**src/rtl/can_rx_pkg.sv**
```systemverilog
// Shared constants and types for the CAN receive frame buffer.
package can_rx_pkg;

  localparam int CAN_RX_FIFO_BYTES   = 64;
  localparam int CAN_RX_INFO_ENTRIES = 64;
  localparam int CAN_MAX_FRAME_BYTES = 13;

  typedef logic [6:0] ptr_t;
  typedef logic [3:0] flen_t;

endpackage

```
**src/rtl/can_rx_len_fifo.sv**
```systemverilog
// Length FIFO: one entry per committed frame, head is the oldest length.
module can_rx_len_fifo
  import can_rx_pkg::*;
#(
  parameter int AW = 6,
  parameter int LW = 4
) (
  input  logic          clk,
  input  logic          rst_n,
  input  logic          flush,
  input  logic          push,
  input  logic [LW-1:0] push_len,
  input  logic          pop,
  output logic          full,
  output logic          empty,
  output logic [LW-1:0] head
);

  logic [LW-1:0] mem [2**AW];
  logic [AW:0]   wp_q, wp_d;
  logic [AW:0]   rp_q, rp_d;
  logic          do_push, do_pop;

  assign empty = (wp_q == rp_q);
  assign full  = (wp_q[AW] != rp_q[AW]) &&
                 (wp_q[AW-1:0] == rp_q[AW-1:0]);
  assign head  = mem[rp_q[AW-1:0]];

  assign do_pop  = pop && !empty;
  assign do_push = push && (!full || do_pop);

  always_comb begin
    wp_d = wp_q;
    rp_d = rp_q;
    if (do_push) wp_d = wp_q + 1'b1;
    if (do_pop)  rp_d = rp_q + 1'b1;
    if (flush) begin
      wp_d = '0;
      rp_d = '0;
    end
  end

  always_ff @(posedge clk or negedge rst_n) begin
    if (!rst_n) begin
      wp_q <= '0;
      rp_q <= '0;
    end else begin
      wp_q <= wp_d;
      rp_q <= rp_d;
    end
  end

  always_ff @(posedge clk) begin
    if (do_push && !flush) mem[wp_q[AW-1:0]] <= push_len;
  end

endmodule

```
**src/rtl/can_rx_frame_fifo.sv**
```systemverilog
// CAN receive frame buffer: speculative byte writes, commit/abort, head window.
// CAN_RX_FIFO_REG_RDATA_EN registers rd_data (one cycle latency).
module can_rx_frame_fifo
  import can_rx_pkg::*;
#(
  parameter int DATA_AW         = $clog2(CAN_RX_FIFO_BYTES),
  parameter int INFO_AW         = $clog2(CAN_RX_INFO_ENTRIES),
  parameter int MAX_FRAME_BYTES = CAN_MAX_FRAME_BYTES
) (
  input  logic           clk,
  input  logic           rst_n,
  input  logic           reset_mode,
  input  logic           wr,
  input  logic [7:0]     wr_data,
  input  logic           frame_commit,
  input  logic           frame_abort,
  input  logic           release_buffer,
  input  logic [3:0]     rd_offset,
  output logic [7:0]     rd_data,
  output logic [INFO_AW:0] frame_count,
  output logic           buffer_status,
  output logic           data_overrun,
  input  logic           clear_overrun
);

  localparam int LW = $clog2(MAX_FRAME_BYTES + 1);

  logic [7:0]      ram [2**DATA_AW];
  logic [DATA_AW:0] rd_q, rd_d;
  logic [DATA_AW:0] cm_q, cm_d;
  logic [DATA_AW:0] sp_q, sp_d;
  logic [DATA_AW:0] used, sp_eff;
  logic [LW-1:0]   len_q, len_d, len_eff, head;
  logic [INFO_AW:0] cnt_q, cnt_d;
  logic            ovp_q, ovp_d;
  logic            dov_q, dov_d;
  logic            data_full, len_full, len_empty;
  logic            wr_acc, ovr_eff, do_push, do_pop, ovr_set, close;
  logic [DATA_AW-1:0] ra;
  logic [7:0]      ram_rd;

  assign used      = sp_q - rd_q;
  assign data_full = used[DATA_AW];

  always_comb begin
    wr_acc  = wr && !data_full && !len_full && !ovp_q;
    ovr_eff = ovp_q || (wr && (data_full || len_full));
    sp_eff  = sp_q + (DATA_AW+1)'(wr_acc);
    len_eff = len_q + LW'(wr_acc);
    close   = frame_commit || frame_abort;
    do_pop  = release_buffer && (cnt_q != '0);
    do_push = frame_commit && !frame_abort &&
              (len_eff != '0) && !ovr_eff;
    ovr_set = frame_commit && !frame_abort &&
              (len_eff != '0) && ovr_eff;
  end

  always_comb begin
    rd_d  = rd_q;
    cm_d  = cm_q;
    sp_d  = sp_eff;
    len_d = len_eff;
    ovp_d = ovr_eff;
    cnt_d = cnt_q;
    dov_d = dov_q;
    // A closing frame restarts at the commit pointer unless it was accepted
    if (close) begin
      len_d = '0;
      ovp_d = 1'b0;
      if (frame_abort || ovr_set) sp_d = cm_q;
      if (do_push) cm_d = sp_eff;
    end
    if (do_pop) rd_d = rd_q + (DATA_AW+1)'(head);
    if (do_push && !do_pop)     cnt_d = cnt_q + 1'b1;
    else if (!do_push && do_pop) cnt_d = cnt_q - 1'b1;
    if (ovr_set)            dov_d = 1'b1;
    else if (clear_overrun) dov_d = 1'b0;
    if (reset_mode) begin
      rd_d  = '0;
      cm_d  = '0;
      sp_d  = '0;
      len_d = '0;
      ovp_d = 1'b0;
      cnt_d = '0;
      dov_d = 1'b0;
    end
  end

  always_ff @(posedge clk or negedge rst_n) begin
    if (!rst_n) begin
      rd_q  <= '0;
      cm_q  <= '0;
      sp_q  <= '0;
      len_q <= '0;
      ovp_q <= 1'b0;
      cnt_q <= '0;
      dov_q <= 1'b0;
    end else begin
      rd_q  <= rd_d;
      cm_q  <= cm_d;
      sp_q  <= sp_d;
      len_q <= len_d;
      ovp_q <= ovp_d;
      cnt_q <= cnt_d;
      dov_q <= dov_d;
    end
  end

  always_ff @(posedge clk) begin
    if (wr_acc && !reset_mode) ram[sp_q[DATA_AW-1:0]] <= wr_data;
  end

  can_rx_len_fifo #(
    .AW (INFO_AW),
    .LW (LW)
  ) u_len_fifo (
    .clk      (clk),
    .rst_n    (rst_n),
    .flush    (reset_mode),
    .push     (do_push),
    .push_len (len_eff),
    .pop      (do_pop),
    .full     (len_full),
    .empty    (len_empty),
    .head     (head)
  );

  assign ra     = rd_q[DATA_AW-1:0] + DATA_AW'(rd_offset);
  assign ram_rd = ram[ra];

`ifdef CAN_RX_FIFO_REG_RDATA_EN
  logic [7:0] rdat_q;
  always_ff @(posedge clk or negedge rst_n) begin
    if (!rst_n)          rdat_q <= '0;
    else if (reset_mode) rdat_q <= '0;
    else                 rdat_q <= ram_rd;
  end
  assign rd_data = rdat_q;
`else
  // Empty buffer reads zero so a flushed controller shows a clean window
  assign rd_data = (reset_mode || cnt_q == '0) ? 8'h00 : ram_rd;
`endif

  assign frame_count   = cnt_q;
  assign buffer_status = (cnt_q != '0);
  assign data_overrun  = dov_q;

  logic unused_ok;
  assign unused_ok = len_empty;

endmodule

```
**config.mk**
```make
export PLATFORM = asap7
export DESIGN_NAME = can_rx_frame_fifo
export DESIGN_NICKNAME = d
export VERILOG_FILES = /design/src/rtl/can_rx_pkg.sv /design/src/rtl/can_rx_len_fifo.sv /design/src/rtl/can_rx_frame_fifo.sv
export SDC_FILE = /design/constraint.sdc
export NUM_CORES = 1
export LEC_CHECK = 0
export ABC_AREA = 1
export BUFFER_PORTS_ARGS = -buffer_cell BUFx2_ASAP7_75t_R
export CORE_ASPECT_RATIO = 1.4
export CORE_UTILIZATION = 57
export CORNER = TC
export DETAILED_ROUTE_END_ITERATION = 7
export GPL_ROUTABILITY_DRIVEN = 1
export PLACE_DENSITY = 0.75
export SYNTH_ARGS = -nofsm -noshare
export SYNTH_HDL_FRONTEND = slang
export SYNTH_HIERARCHICAL = 1
export SYNTH_MINIMUM_KEEP_SIZE = 0
export SYNTH_SLANG_ARGS = --single-unit
```
**constraint.sdc**
```tcl
# times in ps, capacitances in fF
create_clock -name clk -period 530 [get_ports clk]
set_clock_uncertainty 20 [all_clocks]
set_input_delay 0 -clock clk [delete_from_list [all_inputs] [get_ports clk]]
set_output_delay 0 -clock clk [all_outputs]
set_load 0.5 [all_outputs]
```
==> results of run 1 <==
placed cells by master (no fill, tap or decap), types with 48 or more instances in the layout:
| cell | n |
|---|---|
| NAND2x1_ASAP7_75t_R | 547 |
| DFFHQNx1_ASAP7_75t_R | 768 |
| BUFx2_ASAP7_75t_R | 123 |
| OAI21x1_ASAP7_75t_R | 318 |
| AOI21x1_ASAP7_75t_R | 84 |
| BUFx3_ASAP7_75t_R | 212 |
| NOR2x1_ASAP7_75t_R | 382 |
| AND3x1_ASAP7_75t_R | 51 |
| NAND3x2_ASAP7_75t_R | 82 |
| TIEHIx1_ASAP7_75t_R | 48 |
| BUFx12f_ASAP7_75t_R | 63 |
| BUFx6f_ASAP7_75t_R | 107 |
| INVx1_ASAP7_75t_R | 340 |
| NAND3x1_ASAP7_75t_R | 186 |
| AO21x1_ASAP7_75t_R | 1224 |
| OA21x2_ASAP7_75t_R | 237 |
| DFFASRHQNx1_ASAP7_75t_R | 48 |
flip-flops by register name, summed over array words and instances (netlist names):
signal	cells
cm_q	7
data_overrun	1
frame_count	7
len_q	4
ovp_q	1
ram	512
rd_q	7
sp_q	7
u_len_fifo/mem	256
u_len_fifo/rp_q	7
u_len_fifo/wp_q	7
per-stage QoR:
stage / hold slack (ps) / TNS (ps) / worst slack [ps]
after floorplan: -41.16 / -203.1 / -9.829
after global placement: 9.623 / -636.7 / -31.79
after detailed placement: 9.795 / -1053 / -33.80
after CTS: 1.123 / -4466 / -38.61
after global routing: 4.321 / -13166 / -131.1
final: 6.482 / -10259 / -133.1
worst max-delay path, stage by stage (launching register included):
cell and delay [ps]:
DFFASRHQNx1_ASAP7_75t_R 75, BUFx3_ASAP7_75t_R 28, NAND2x2_ASAP7_75t_R 11, NAND3x1_ASAP7_75t_R 19, NOR2x2_ASAP7_75t_R 17, NAND2x2_ASAP7_75t_R 17, AOI21x1_ASAP7_75t_R 14, OAI21x1_ASAP7_75t_R 32
NOR3x2_ASAP7_75t_R 30, BUFx3_ASAP7_75t_R 25, AOI21x1_ASAP7_75t_R 17, NOR2x2_ASAP7_75t_R 14, BUFx3_ASAP7_75t_R 22, BUFx10_ASAP7_75t_R 33, NAND3x1_ASAP7_75t_R 96, NAND2x1_ASAP7_75t_R 18
routing by layer:
metal / vias to the layer above / routed length (µm) / global-route usage
M1: 16598 / - / -
M4: 236 / 1332 / 0.01717
M2: 24827 / 5007 / 0.3014
M5: 3 / 509 / 0.02778
M3: 2736 / 8297 / 0.3246
M6: 0 / 1 / 0
M7: - / 0 / 0
area by class of cell:
cell class / count / area share
inverters: 374 / 0.02464
clock buffers: 65 / 0.02408
well taps: 363 / 0.01503
repair buffers: 539 / 0.09467
tie cells: 48 / 0.002982
clock inverters: 12 / 0.002505
flip-flops and latches: 816 / 0.3439
repair inverters: 3 / 0.0003727
multi-input cells: 3307 / 0.4918
worst max path at each step:
| stage | cells after the start | endpoint | from | slack, ps |
|---|---|---|---|---|
| finish | 15 | u_len_fifo/mem[20][2] | sp_q[5] | -133 |
| CTS | 16 | rd_data[2] | rd_q[0] | -39 |
| global placement | 21 | rd_q[6] | u_len_fifo/rp_q[0] | -32 |
| global route | 15 | u_len_fifo/mem[20][2] | sp_q[5] | -131 |
| floorplan | 19 | u_len_fifo/mem[15][2] | sp_q[4] | -10 |
| detailed placement | 21 | rd_q[6] | u_len_fifo/rp_q[0] | -34 |
where the power goes:
part           switching [µW]  internal [µW]  leakage, µW
registers                80.6           1980        0.173
clock network             657            681       0.0276
logic                     979           1030        0.487
timing repair:
action / CTS / global route
pin swaps: 120 / 138
gates resized for setup: 202 / 163
endpoints found under the hold margin: 437 / 0
setup buffers: 77 / 36
gates cloned: 36 / 14
endpoints found under the setup margin: 248 / 298
hold buffers: 87 / 0
==> results.txt, run 1 <==
----------------------------------------------------
[Place]
  Half-perimeter wire length after placement ... 8.893 mm
  Total placed cells including tap cells ... 5212
  Final RePlAce weighted congestion ... 0.5790
  Number of port buffers ... 36
  Placement Cell Area ... 641.8 µm²

[Die]
  Floorplan die area ... 0.001247 mm²
  Placement row count ... 145
  Horizontal extent of the die ... 30.13 µm
  Ports placed on the boundary ... 37
  Core ar. ... 0.001099 mm²
  Starting utilization of the core area ... 0.5743
  Die outline height ... 41.38 µm

[Route]
  Residual antenna-violating net count after detailed routing ... 0
  DRC marker count from the first detailed-route iteration ... 1019
  Routed vias ... 44400
  Ratio of routed vias to standard cells ... 8.033
  Routed wire length ... 15.15 mm
  DR pass1 iterations ... 6
  DR DRC count ... 0
  Routed length per instance ... 2.741 µm

[Timing]
  Final critical path time including I/O delays and setup ... 663.1 ps
  Setup repair after global routing missed its margin ... yes
  Tightest slew margin relative to the limit ... -0.6599
  Peak clock frequency supported by timing ... 1.508 GHz
  Setup-violating endpoint count in the final report ... 271
  Worst Tran Pin Value ... 531.2 ps
  Setup WS post-layout ... -133.1 ps
  Share of the cycle needed by the critical path after routing ... 1.251
  Final number of max-transition violations ... 46
  Final hold violation count ... 0

[Power and ir drop]
  Power per cell area ... 7679 mW/mm²
  Worst vdd ir ... 4.053 mV
  Post-layout total power ... 5407 µW
  Static leakage ... 0.6876 µW

[Clock tree]
  TritonCTS clock tree ... built
  Maximum buffer depth of the clock tree ... 3
  Clock-pin slew reported for the worst setup and hold paths after clock tree synthesis ... 25 ps
  TritonCTS sink count ... 816
  H-Tree Level Count ... 2
  Clk Tree Root Cell ... BUFx8_ASAP7_75t_R
  Clock buffers created by TritonCTS ... 42
  Clock latency on the worst-skew pair ... 104 ps

[Global routing]
  Wire length of the first global-routing pass ... 22.10 mm
  Vias in the first global route ... 39125
  Overall Global Routing Usage ... 0.1397
  Overflow after GRT ... 0
  Maximum number of pins on one net before global-route repair ... 129

[Setup path]
  Critical path required time ... 598 ps
  Crit Path Class ... flip-flop to flip-flop
  Data arrival time at the worst-slack endpoint ... 731 ps
  Worst R2R Setup Slack ... -133 ps
  Critical path fanouts, max ... 65
  Worst r2r path cells ... 15
  Crit Reg-Reg Endpoint ... u_len_fifo/mem[20][2]
  Startpoint class of the critical path ... flip-flop
  Worst r2r src ... sp_q[5]
  Nature of the critical path endpoint ... flip-flop

[Cells and area]
  Combined area of the multi-input logic cells ... 346.3 µm²
  Share of cells above drive strength 1 ... 0.2128
  Finished Core Util ... 0.6405
  Final-layout fill cell count ... 5229
  Signed area change from the synthesized netlist to the final layout ... 11.53%
  Antenna diode count ... 0
  Nets ... 5158
  Number of standard cells in the layout, taps in and fillers out ... 5527
  Summed area of non-filler cells in the final layout ... 704.2 µm²
  FF/Latch Area ... 242.1 µm²

[Run status]
  Violations in the final reports ... slew limit, setup timing
  Run status ... finished, violations left

[Worst hold path]
  Source of the worst hold timing path ... wr_data[0]
  Worst Hold Class ... input port to flip-flop
  Capture endpoint of the worst hold path ... ram[30][0]
  Hold Path Cell Cnt ... 7

[Synth]
  Synthesized cell area ... 631.4 µm²
  Syn avg cell area ... 0.1281 µm²
  Cell count after synthesis ... 4930
  YS warnings ... 33

[Flow run]
  Reported max-cap violation count ... 0

----------------------------------------------------
No activity file was read; power rests on OpenSTA's default activity.
==> inputs of run 2 (changes only) <==
--- a/config.mk
+++ b/config.mk
@@ -10,9 +10,11 @@
 export CORE_ASPECT_RATIO = 1.4
 export CORE_UTILIZATION = 57
 export CORNER = TC
+export CTS_BUF_LIST = BUFx4_ASAP7_75t_R BUFx8_ASAP7_75t_R BUFx16f_ASAP7_75t_R
 export DETAILED_ROUTE_END_ITERATION = 7
 export GPL_ROUTABILITY_DRIVEN = 1
 export PLACE_DENSITY = 0.75
+export SETUP_SLACK_MARGIN = 5.0
 export SYNTH_ARGS = -nofsm -noshare
 export SYNTH_HDL_FRONTEND = slang
 export SYNTH_HIERARCHICAL = 1
==> results.txt, run 2 (same netlist as run 1, synthesis figures left out) <==
----------------------------------------------------
[Run status]
  Run status ... finished, violations left
  Violations in the final reports ... slew limit, setup timing

[Die]
  Horizontal extent of the die ... 30.13 µm
  Ports placed on the boundary ... 37
  Die outline height ... 41.38 µm
  Core ar. ... 0.001099 mm²
  Starting utilization of the core area ... 0.5743
  Placement row count ... 145
  Floorplan die area ... 0.001247 mm²

[Timing]
  Final number of max-transition violations ... 53
  Final critical path time including I/O delays and setup ... 601.8 ps
  Peak clock frequency supported by timing ... 1.662 GHz
  Worst Tran Pin Value ... 399.4 ps
  Tightest slew margin relative to the limit ... -0.2481
  Final hold violation count ... 0
  Worst Hold Margin ... 11.31 ps
  Setup WS post-layout ... -71.82 ps
  Share of the cycle needed by the critical path after routing ... 1.136
  Setup-violating endpoint count in the final report ... 284
  Setup repair after global routing missed its margin ... yes

[Cells and area]
  FF/Latch Area ... 242.1 µm²
  Share of cells above drive strength 1 ... 0.2053
  Max reg flops ... 512
  Antenna diode count ... 0
  Most frequent cells in the layout ... AO21x1_ASAP7_75t_R, DFFHQNx1_ASAP7_75t_R, NAND2x1_ASAP7_75t_R
  Final-layout fill cell count ... 5388
  Combined area of the multi-input logic cells ... 346.1 µm²
  Most frequent standard cell in the layout excluding fill and tap cells ... AO21x1_ASAP7_75t_R
  Signed area change from the synthesized netlist to the final layout ... 10.18%
  Number of standard cells in the layout, taps in and fillers out ... 5496
  Nets ... 5129

[Clock tree]
  H-Tree Level Count ... 2
  Clock latency on the worst-skew pair ... 104 ps
  TritonCTS clock tree ... built
  Clk Tree Root Cell ... BUFx8_ASAP7_75t_R
  Maximum buffer depth of the clock tree ... 3
  Clock-pin slew reported for the worst setup and hold paths after clock tree synthesis ... 18 ps
  Clock buffers created by TritonCTS ... 43
  TritonCTS sink count ... 816

[Setup path]
  Worst r2r path cells ... 16
  Crit Path Class ... flip-flop to flip-flop
  Startpoint class of the critical path ... flip-flop
  Crit. Startpoint ... rd_q[5]
  Cell with the largest stage delay on the worst path ... NAND3x1_ASAP7_75t_R
  CP Depth ... 16
  Data arrival time at the worst-slack endpoint ... 671 ps
  Worst r2r src ... rd_q[5]
  Crit Reg-Reg Endpoint ... u_len_fifo/mem[46][3]
  Nature of the critical path endpoint ... flip-flop
  Critical path fanouts, max ... 64
  Sequence of cells on the critical path ... BUFx3 -> NOR2x1 -> NOR2x1 -> NAND3x1 -> OAI21x1 -> NOR2x1 -> OAI21x1 -> NOR3x2 -> BUFx3 -> BUFx6f -> NAND3x2 -> NAND2x2 -> BUFx3 -> BUFx10 -> NAND3x1 -> NAND2x1
  Worst R2R Setup Slack ... -72 ps
  Critical path required time ... 599 ps
  Number of buffer and inverter instances along the worst setup path ... 5
  Cell class contributing the biggest share of worst-path delay ... simple AND/OR/NAND/NOR gates
  Largest incremental delay on the critical path ... 77 ps

[Worst hold path]
  Worst Hold Class ... input port to flip-flop
  Source of the worst hold timing path ... wr_data[6]
  Capture endpoint of the worst hold path ... ram[44][6]
  Hold Path Cell Cnt ... 4

[Power and ir drop]
  Worst vdd ir ... 4.292 mV
  Static leakage ... 0.6686 µW
  Power per cell area ... 7635 mW/mm²

[Route]
  Ratio of routed vias to standard cells ... 7.975
  DRC marker count from the first detailed-route iteration ... 886
  Residual antenna-violating net count after detailed routing ... 0
  DR DRC count ... 0
  DR pass1 iterations ... 4
  Routed length per instance ... 2.737 µm
  Routed vias ... 43832
  Routed wire length ... 15.05 mm

[Global routing]
  Wire length of the first global-routing pass ... 21.80 mm
  Overall Global Routing Usage ... 0.1377
  M3 Usage GRT ... 0.3202
  Most Used Layer, Global Route ... M3
  M2 track utilization from global routing ... 0.2989
  Vias in the first global route ... 38550
  M4 global-route usage ... 0.01592
  Maximum number of pins on one net before global-route repair ... 85
  Overflow after GRT ... 0

[Flow run]
  Reported max-cap violation count ... 0

[Place]
  Half-perimeter wire length after placement ... 9.301 mm
  Total placed cells including tap cells ... 5213
  Final RePlAce weighted congestion ... 0.6042
  Number of port buffers ... 36

----------------------------------------------------
==> run 2: worst max-delay path by stage <==
stage / endpoint
finish: u_len_fifo/mem[46][3]
CTS: rd_data[7]
global route: u_len_fifo/mem[9][3]
global placement: rd_q[6]
detailed placement: rd_q[6]
floorplan: u_len_fifo/mem[15][2]
==> run 2: worst register-to-register path, stage by stage (launching register included) <==
cell                     delay, ps
DFFASRHQNx1_ASAP7_75t_R         75
BUFx3_ASAP7_75t_R               28
NOR2x1_ASAP7_75t_R              12
NOR2x1_ASAP7_75t_R              15
NAND3x1_ASAP7_75t_R             13
OAI21x1_ASAP7_75t_R             21
NOR2x1_ASAP7_75t_R              15
OAI21x1_ASAP7_75t_R             31
NOR3x2_ASAP7_75t_R              28
BUFx3_ASAP7_75t_R               25
BUFx6f_ASAP7_75t_R              17
NAND3x2_ASAP7_75t_R             13
NAND2x2_ASAP7_75t_R             16
BUFx3_ASAP7_75t_R               21
BUFx10_ASAP7_75t_R              29
NAND3x1_ASAP7_75t_R            196
NAND2x1_ASAP7_75t_R             16
==> run 2: report_power, final <==
| group | internal (µW) | switching, µW |
|---|---|---|
| Clock | 631 | 654 |
| Combinational | 995 | 969 |
| Sequential | 1980 | 81.3 |
==> run 2: per-stage QoR <==
step / utilization / instance area [µm²] / total power [µW] / worst slack [ps] / TNS (ps)
floorplan: - / 633.6 / 3666 / -9.120 / -186.2
global placement: 0.5836 / 641.6 / 3930 / -10.40 / -12.97
detailed placement: 0.5836 / 641.6 / 3937 / -6.492 / -33.46
CTS: 0.6128 / 673.7 / 5257 / -50.95 / -1984
global route: 0.6328 / 695.6 / 5433 / -97.69 / -11760
finish: 0.6328 / 695.6 / 5311 / -71.82 / -5681
==> run 2: final cells by class <==
cell class | count | share of cell area
clock buffers | 55 | 0.02222
clock inverters | 21 | 0.002704
inverters | 374 | 0.02475
multi-input cells | 3307 | 0.4975
flip-flops and latches | 816 | 0.3481
well taps | 363 | 0.01522
tie cells | 48 | 0.003018
repair buffers | 509 | 0.08604
repair inverters | 3 | 0.0004192
==> run 2: repair_timing <==
item,CTS,global route
setup endpoints to repair,256,753
hold buffers,79,0
cloned,17,25
pin swaps,102,170
gates resized for setup,97,220
setup buffers,53,64
endpoints found under the hold margin,439,0
==> run 2: per-layer routing <==
metal	up-vias	wire length, µm	part of all wire
M7	-	7	0.00047
M3	2584	8238	0.55
M6	2	1	0.000066
M4	238	1339	0.089
M5	3	473	0.031
M2	24466	4984	0.33
M1	16539	-	-
==> inputs of run 3 (changes only) <==
--- a/config.mk
+++ b/config.mk
@@ -7,7 +7,6 @@
 export LEC_CHECK = 0
 export ABC_AREA = 1
 export BUFFER_PORTS_ARGS = -buffer_cell BUFx2_ASAP7_75t_R
-export CORE_ASPECT_RATIO = 1.4
 export CORE_UTILIZATION = 57
 export CORNER = TC
 export CTS_BUF_LIST = BUFx4_ASAP7_75t_R BUFx8_ASAP7_75t_R BUFx16f_ASAP7_75t_R
==> results.txt, run 3 (same netlist as run 1, synthesis figures left out) <==
----------------------------------------------------
[Run status]
  Run status ... finished, violations left
  Violations in the final reports ... slew limit, setup timing

[Power and ir drop]
  Static leakage ... 0.6990 µW
  Worst vdd ir ... 5.258 mV
  Power per cell area ... 7641 mW/mm²

[Timing]
  Worst Hold Margin ... 11.63 ps
  Peak clock frequency supported by timing ... 1.721 GHz
  Setup-violating endpoint count in the final report ... 283
  Tightest slew margin relative to the limit ... -0.3012
  Share of the cycle needed by the critical path after routing ... 1.096
  Final number of max-transition violations ... 71
  Final hold violation count ... 0
  Worst Tran Pin Value ... 416.4 ps
  Setup repair after global routing missed its margin ... yes
  Final critical path time including I/O delays and setup ... 581.1 ps
  Setup WS post-layout ... -51.05 ps

[Cells and area]
  Max reg flops ... 512
  Final-layout fill cell count ... 5062
  Most frequent standard cell in the layout excluding fill and tap cells ... AO21x1_ASAP7_75t_R
  Signed area change from the synthesized netlist to the final layout ... 13.04%
  Antenna diode count ... 0
  Combined area of the multi-input logic cells ... 355.0 µm²
  Share of cells above drive strength 1 ... 0.2267
  FF/Latch Area ... 242.1 µm²
  Most frequent cells in the layout ... AO21x1_ASAP7_75t_R, DFFHQNx1_ASAP7_75t_R, NAND2x1_ASAP7_75t_R
  Nets ... 5176

[Setup path]
  Cell with the largest stage delay on the worst path ... NAND3x2_ASAP7_75t_R
  Cell class contributing the biggest share of worst-path delay ... simple AND/OR/NAND/NOR gates
  Nature of the critical path endpoint ... flip-flop
  Critical path fanouts, max ... 65
  Data arrival time at the worst-slack endpoint ... 654 ps
  Sequence of cells on the critical path ... BUFx3 -> NOR2x2 -> NOR2x1 -> NAND3x1 -> OAI21x1 -> NOR2x1 -> OAI21x1 -> NOR3x2 -> AOI21x1 -> NOR2x2 -> BUFx10 -> NAND3x2 -> NAND2x2
  Startpoint class of the critical path ... flip-flop
  Largest incremental delay on the critical path ... 84 ps
  Crit Path Class ... flip-flop to flip-flop
  Number of buffer and inverter instances along the worst setup path ... 2
  Critical path required time ... 603 ps

[Global routing]
  Maximum number of pins on one net before global-route repair ... 73
  Wire length of the first global-routing pass ... 22.65 mm
  Vias in the first global route ... 39652
  Overflow after GRT ... 0
  Overall Global Routing Usage ... 0.1437

[Place]
  Half-perimeter wire length after placement ... 9.105 mm
  Final RePlAce weighted congestion ... 0.5840
  Worst-case setup slack after placement ... -13.62 ps
  Number of port buffers ... 36

[Die]
  Core ar. ... 0.001094 mm²
  Die outline height ... 35.28 µm
  Starting utilization of the core area ... 0.5771
  Horizontal extent of the die ... 35.28 µm
  Floorplan die area ... 0.001245 mm²
  Placement row count ... 122
  Ports placed on the boundary ... 37

[Route]
  Routed length per instance ... 2.790 µm
  DR DRC count ... 0
  Ratio of routed vias to standard cells ... 8.121
  Routed vias ... 44574
  Residual antenna-violating net count after detailed routing ... 0
  DRC marker count from the first detailed-route iteration ... 918
  DR pass1 iterations ... 4
  Routed wire length ... 15.32 mm

[Flow run]
  Reported max-cap violation count ... 0

[Clock tree]
  TritonCTS clock tree ... built
  TritonCTS sink count ... 816
  Clk Tree Root Cell ... BUFx8_ASAP7_75t_R
  Clock latency on the worst-skew pair ... 106 ps
  H-Tree Level Count ... 2
  Clock-pin slew reported for the worst setup and hold paths after clock tree synthesis ... 20 ps
  Maximum buffer depth of the clock tree ... 3
  Clock buffers created by TritonCTS ... 44

[Worst hold path]
  Worst Hold Class ... input port to flip-flop

----------------------------------------------------
run 3: cell count changes in the layout (fill, tap and decap cells not counted), moves of 4 or more:
cell / previous run / this run
BUFx3_ASAP7_75t_R: 211 / 203
BUFx6f_ASAP7_75t_R: 127 / 143
BUFx12f_ASAP7_75t_R: 48 / 65
BUFx10_ASAP7_75t_R: 2 / 10
NAND3x1_ASAP7_75t_R: 185 / 117
BUFx16f_ASAP7_75t_R: 43 / 47
INVx2_ASAP7_75t_R: 34 / 29
BUFx2_ASAP7_75t_R: 109 / 123
BUFx4_ASAP7_75t_R: 4 / 10
NAND3x2_ASAP7_75t_R: 83 / 151
BUFx8_ASAP7_75t_R: 9 / 13
INVx6_ASAP7_75t_R: 4 / 0
run 3: layer usage:
layer	up-vias	track usage	wire length, µm
M3	2995	0.3014	7693
M6	4	0	9
M5	6	0.03093	437
M2	24720	0.3373	5350
M7	-	0	14
M1	16577	-	-
M4	272	0.02876	1812
run 3: final timing paths:
path | cells past startpoint | slack (ps) | start | endpoint
setup reg to reg | 13 | -51 | rd_q[5] | u_len_fifo/mem[23][2]
hold / removal | 7 | 12 | wr_data[0] | ram[28][0]
min in group asynchronous | 10 | 13 | rst_n | u_len_fifo/wp_q[4]
setup / recovery | 13 | -51 | rd_q[5] | u_len_fifo/mem[23][2]
max in group asynchronous | 11 | 342 | rst_n | u_len_fifo/rp_q[3]
hold reg to reg | 3 | 42 | u_len_fifo/mem[16][1] | u_len_fifo/mem[16][1]
run 3: repair_timing:
item,4_1_cts,5_1_grt
setup buffers,86,25
pin swaps,138,190
gates resized for setup,289,157
endpoints found under the hold margin,410,2
cloned,45,5
setup endpoints to repair,272,356
hold buffers,94,1
run 3: final cells by class:
| type | count | area share |
|---|---|---|
| Sequential cell | 816 | 0.3393 |
| Inverter | 374 | 0.02423 |
| Clock buffer | 67 | 0.02439 |
| Multi-Input combinational cell | 3307 | 0.4974 |
| Timing Repair inverter | 1 | 0.00008172 |
| Tie cell | 48 | 0.002942 |
| Tap cell | 306 | 0.01250 |
| Clock inverter | 13 | 0.002309 |
| Timing Repair Buffer | 557 | 0.09686 |
run 3: worst reg2reg max path: cells and delay by family (launching register included):
kind,cells,stage delay (ps)
buffers and inverters,2,69
DFF,1,76
and+or+nand+nor,8,330
AOI/OAI and AO/OA,3,74
run 3: report_power, final:
part | leakage (µW) | internal (µW) | switching, µW | total (µW)
clock network | 0.0284 | 699 | 662 | 1360
registers | 0.173 | 1980 | 81.8 | 2060
logic | 0.498 | 1030 | 996 | 2030
total | 0.699 | 3710 | 1740 | 5450
run 3: metrics by stage:
| stage | cells | util | power [µW] | area [µm²] | TNS, ps |
|---|---|---|---|---|---|
| floorplan | 4976 | - | 3666 | 633.6 | -186.2 |
| global route | 5489 | 0.6524 | 5570 | 713.7 | -12136 |
| CTS | 5486 | 0.6399 | 5410 | 700.1 | -2446 |
| global placement | 5182 | 0.5891 | 3955 | 644.4 | -153.4 |
| finish | 5489 | 0.6524 | 5453 | 713.7 | -6437 |
| detailed placement | 5182 | 0.5891 | 3964 | 644.4 | -1146 |
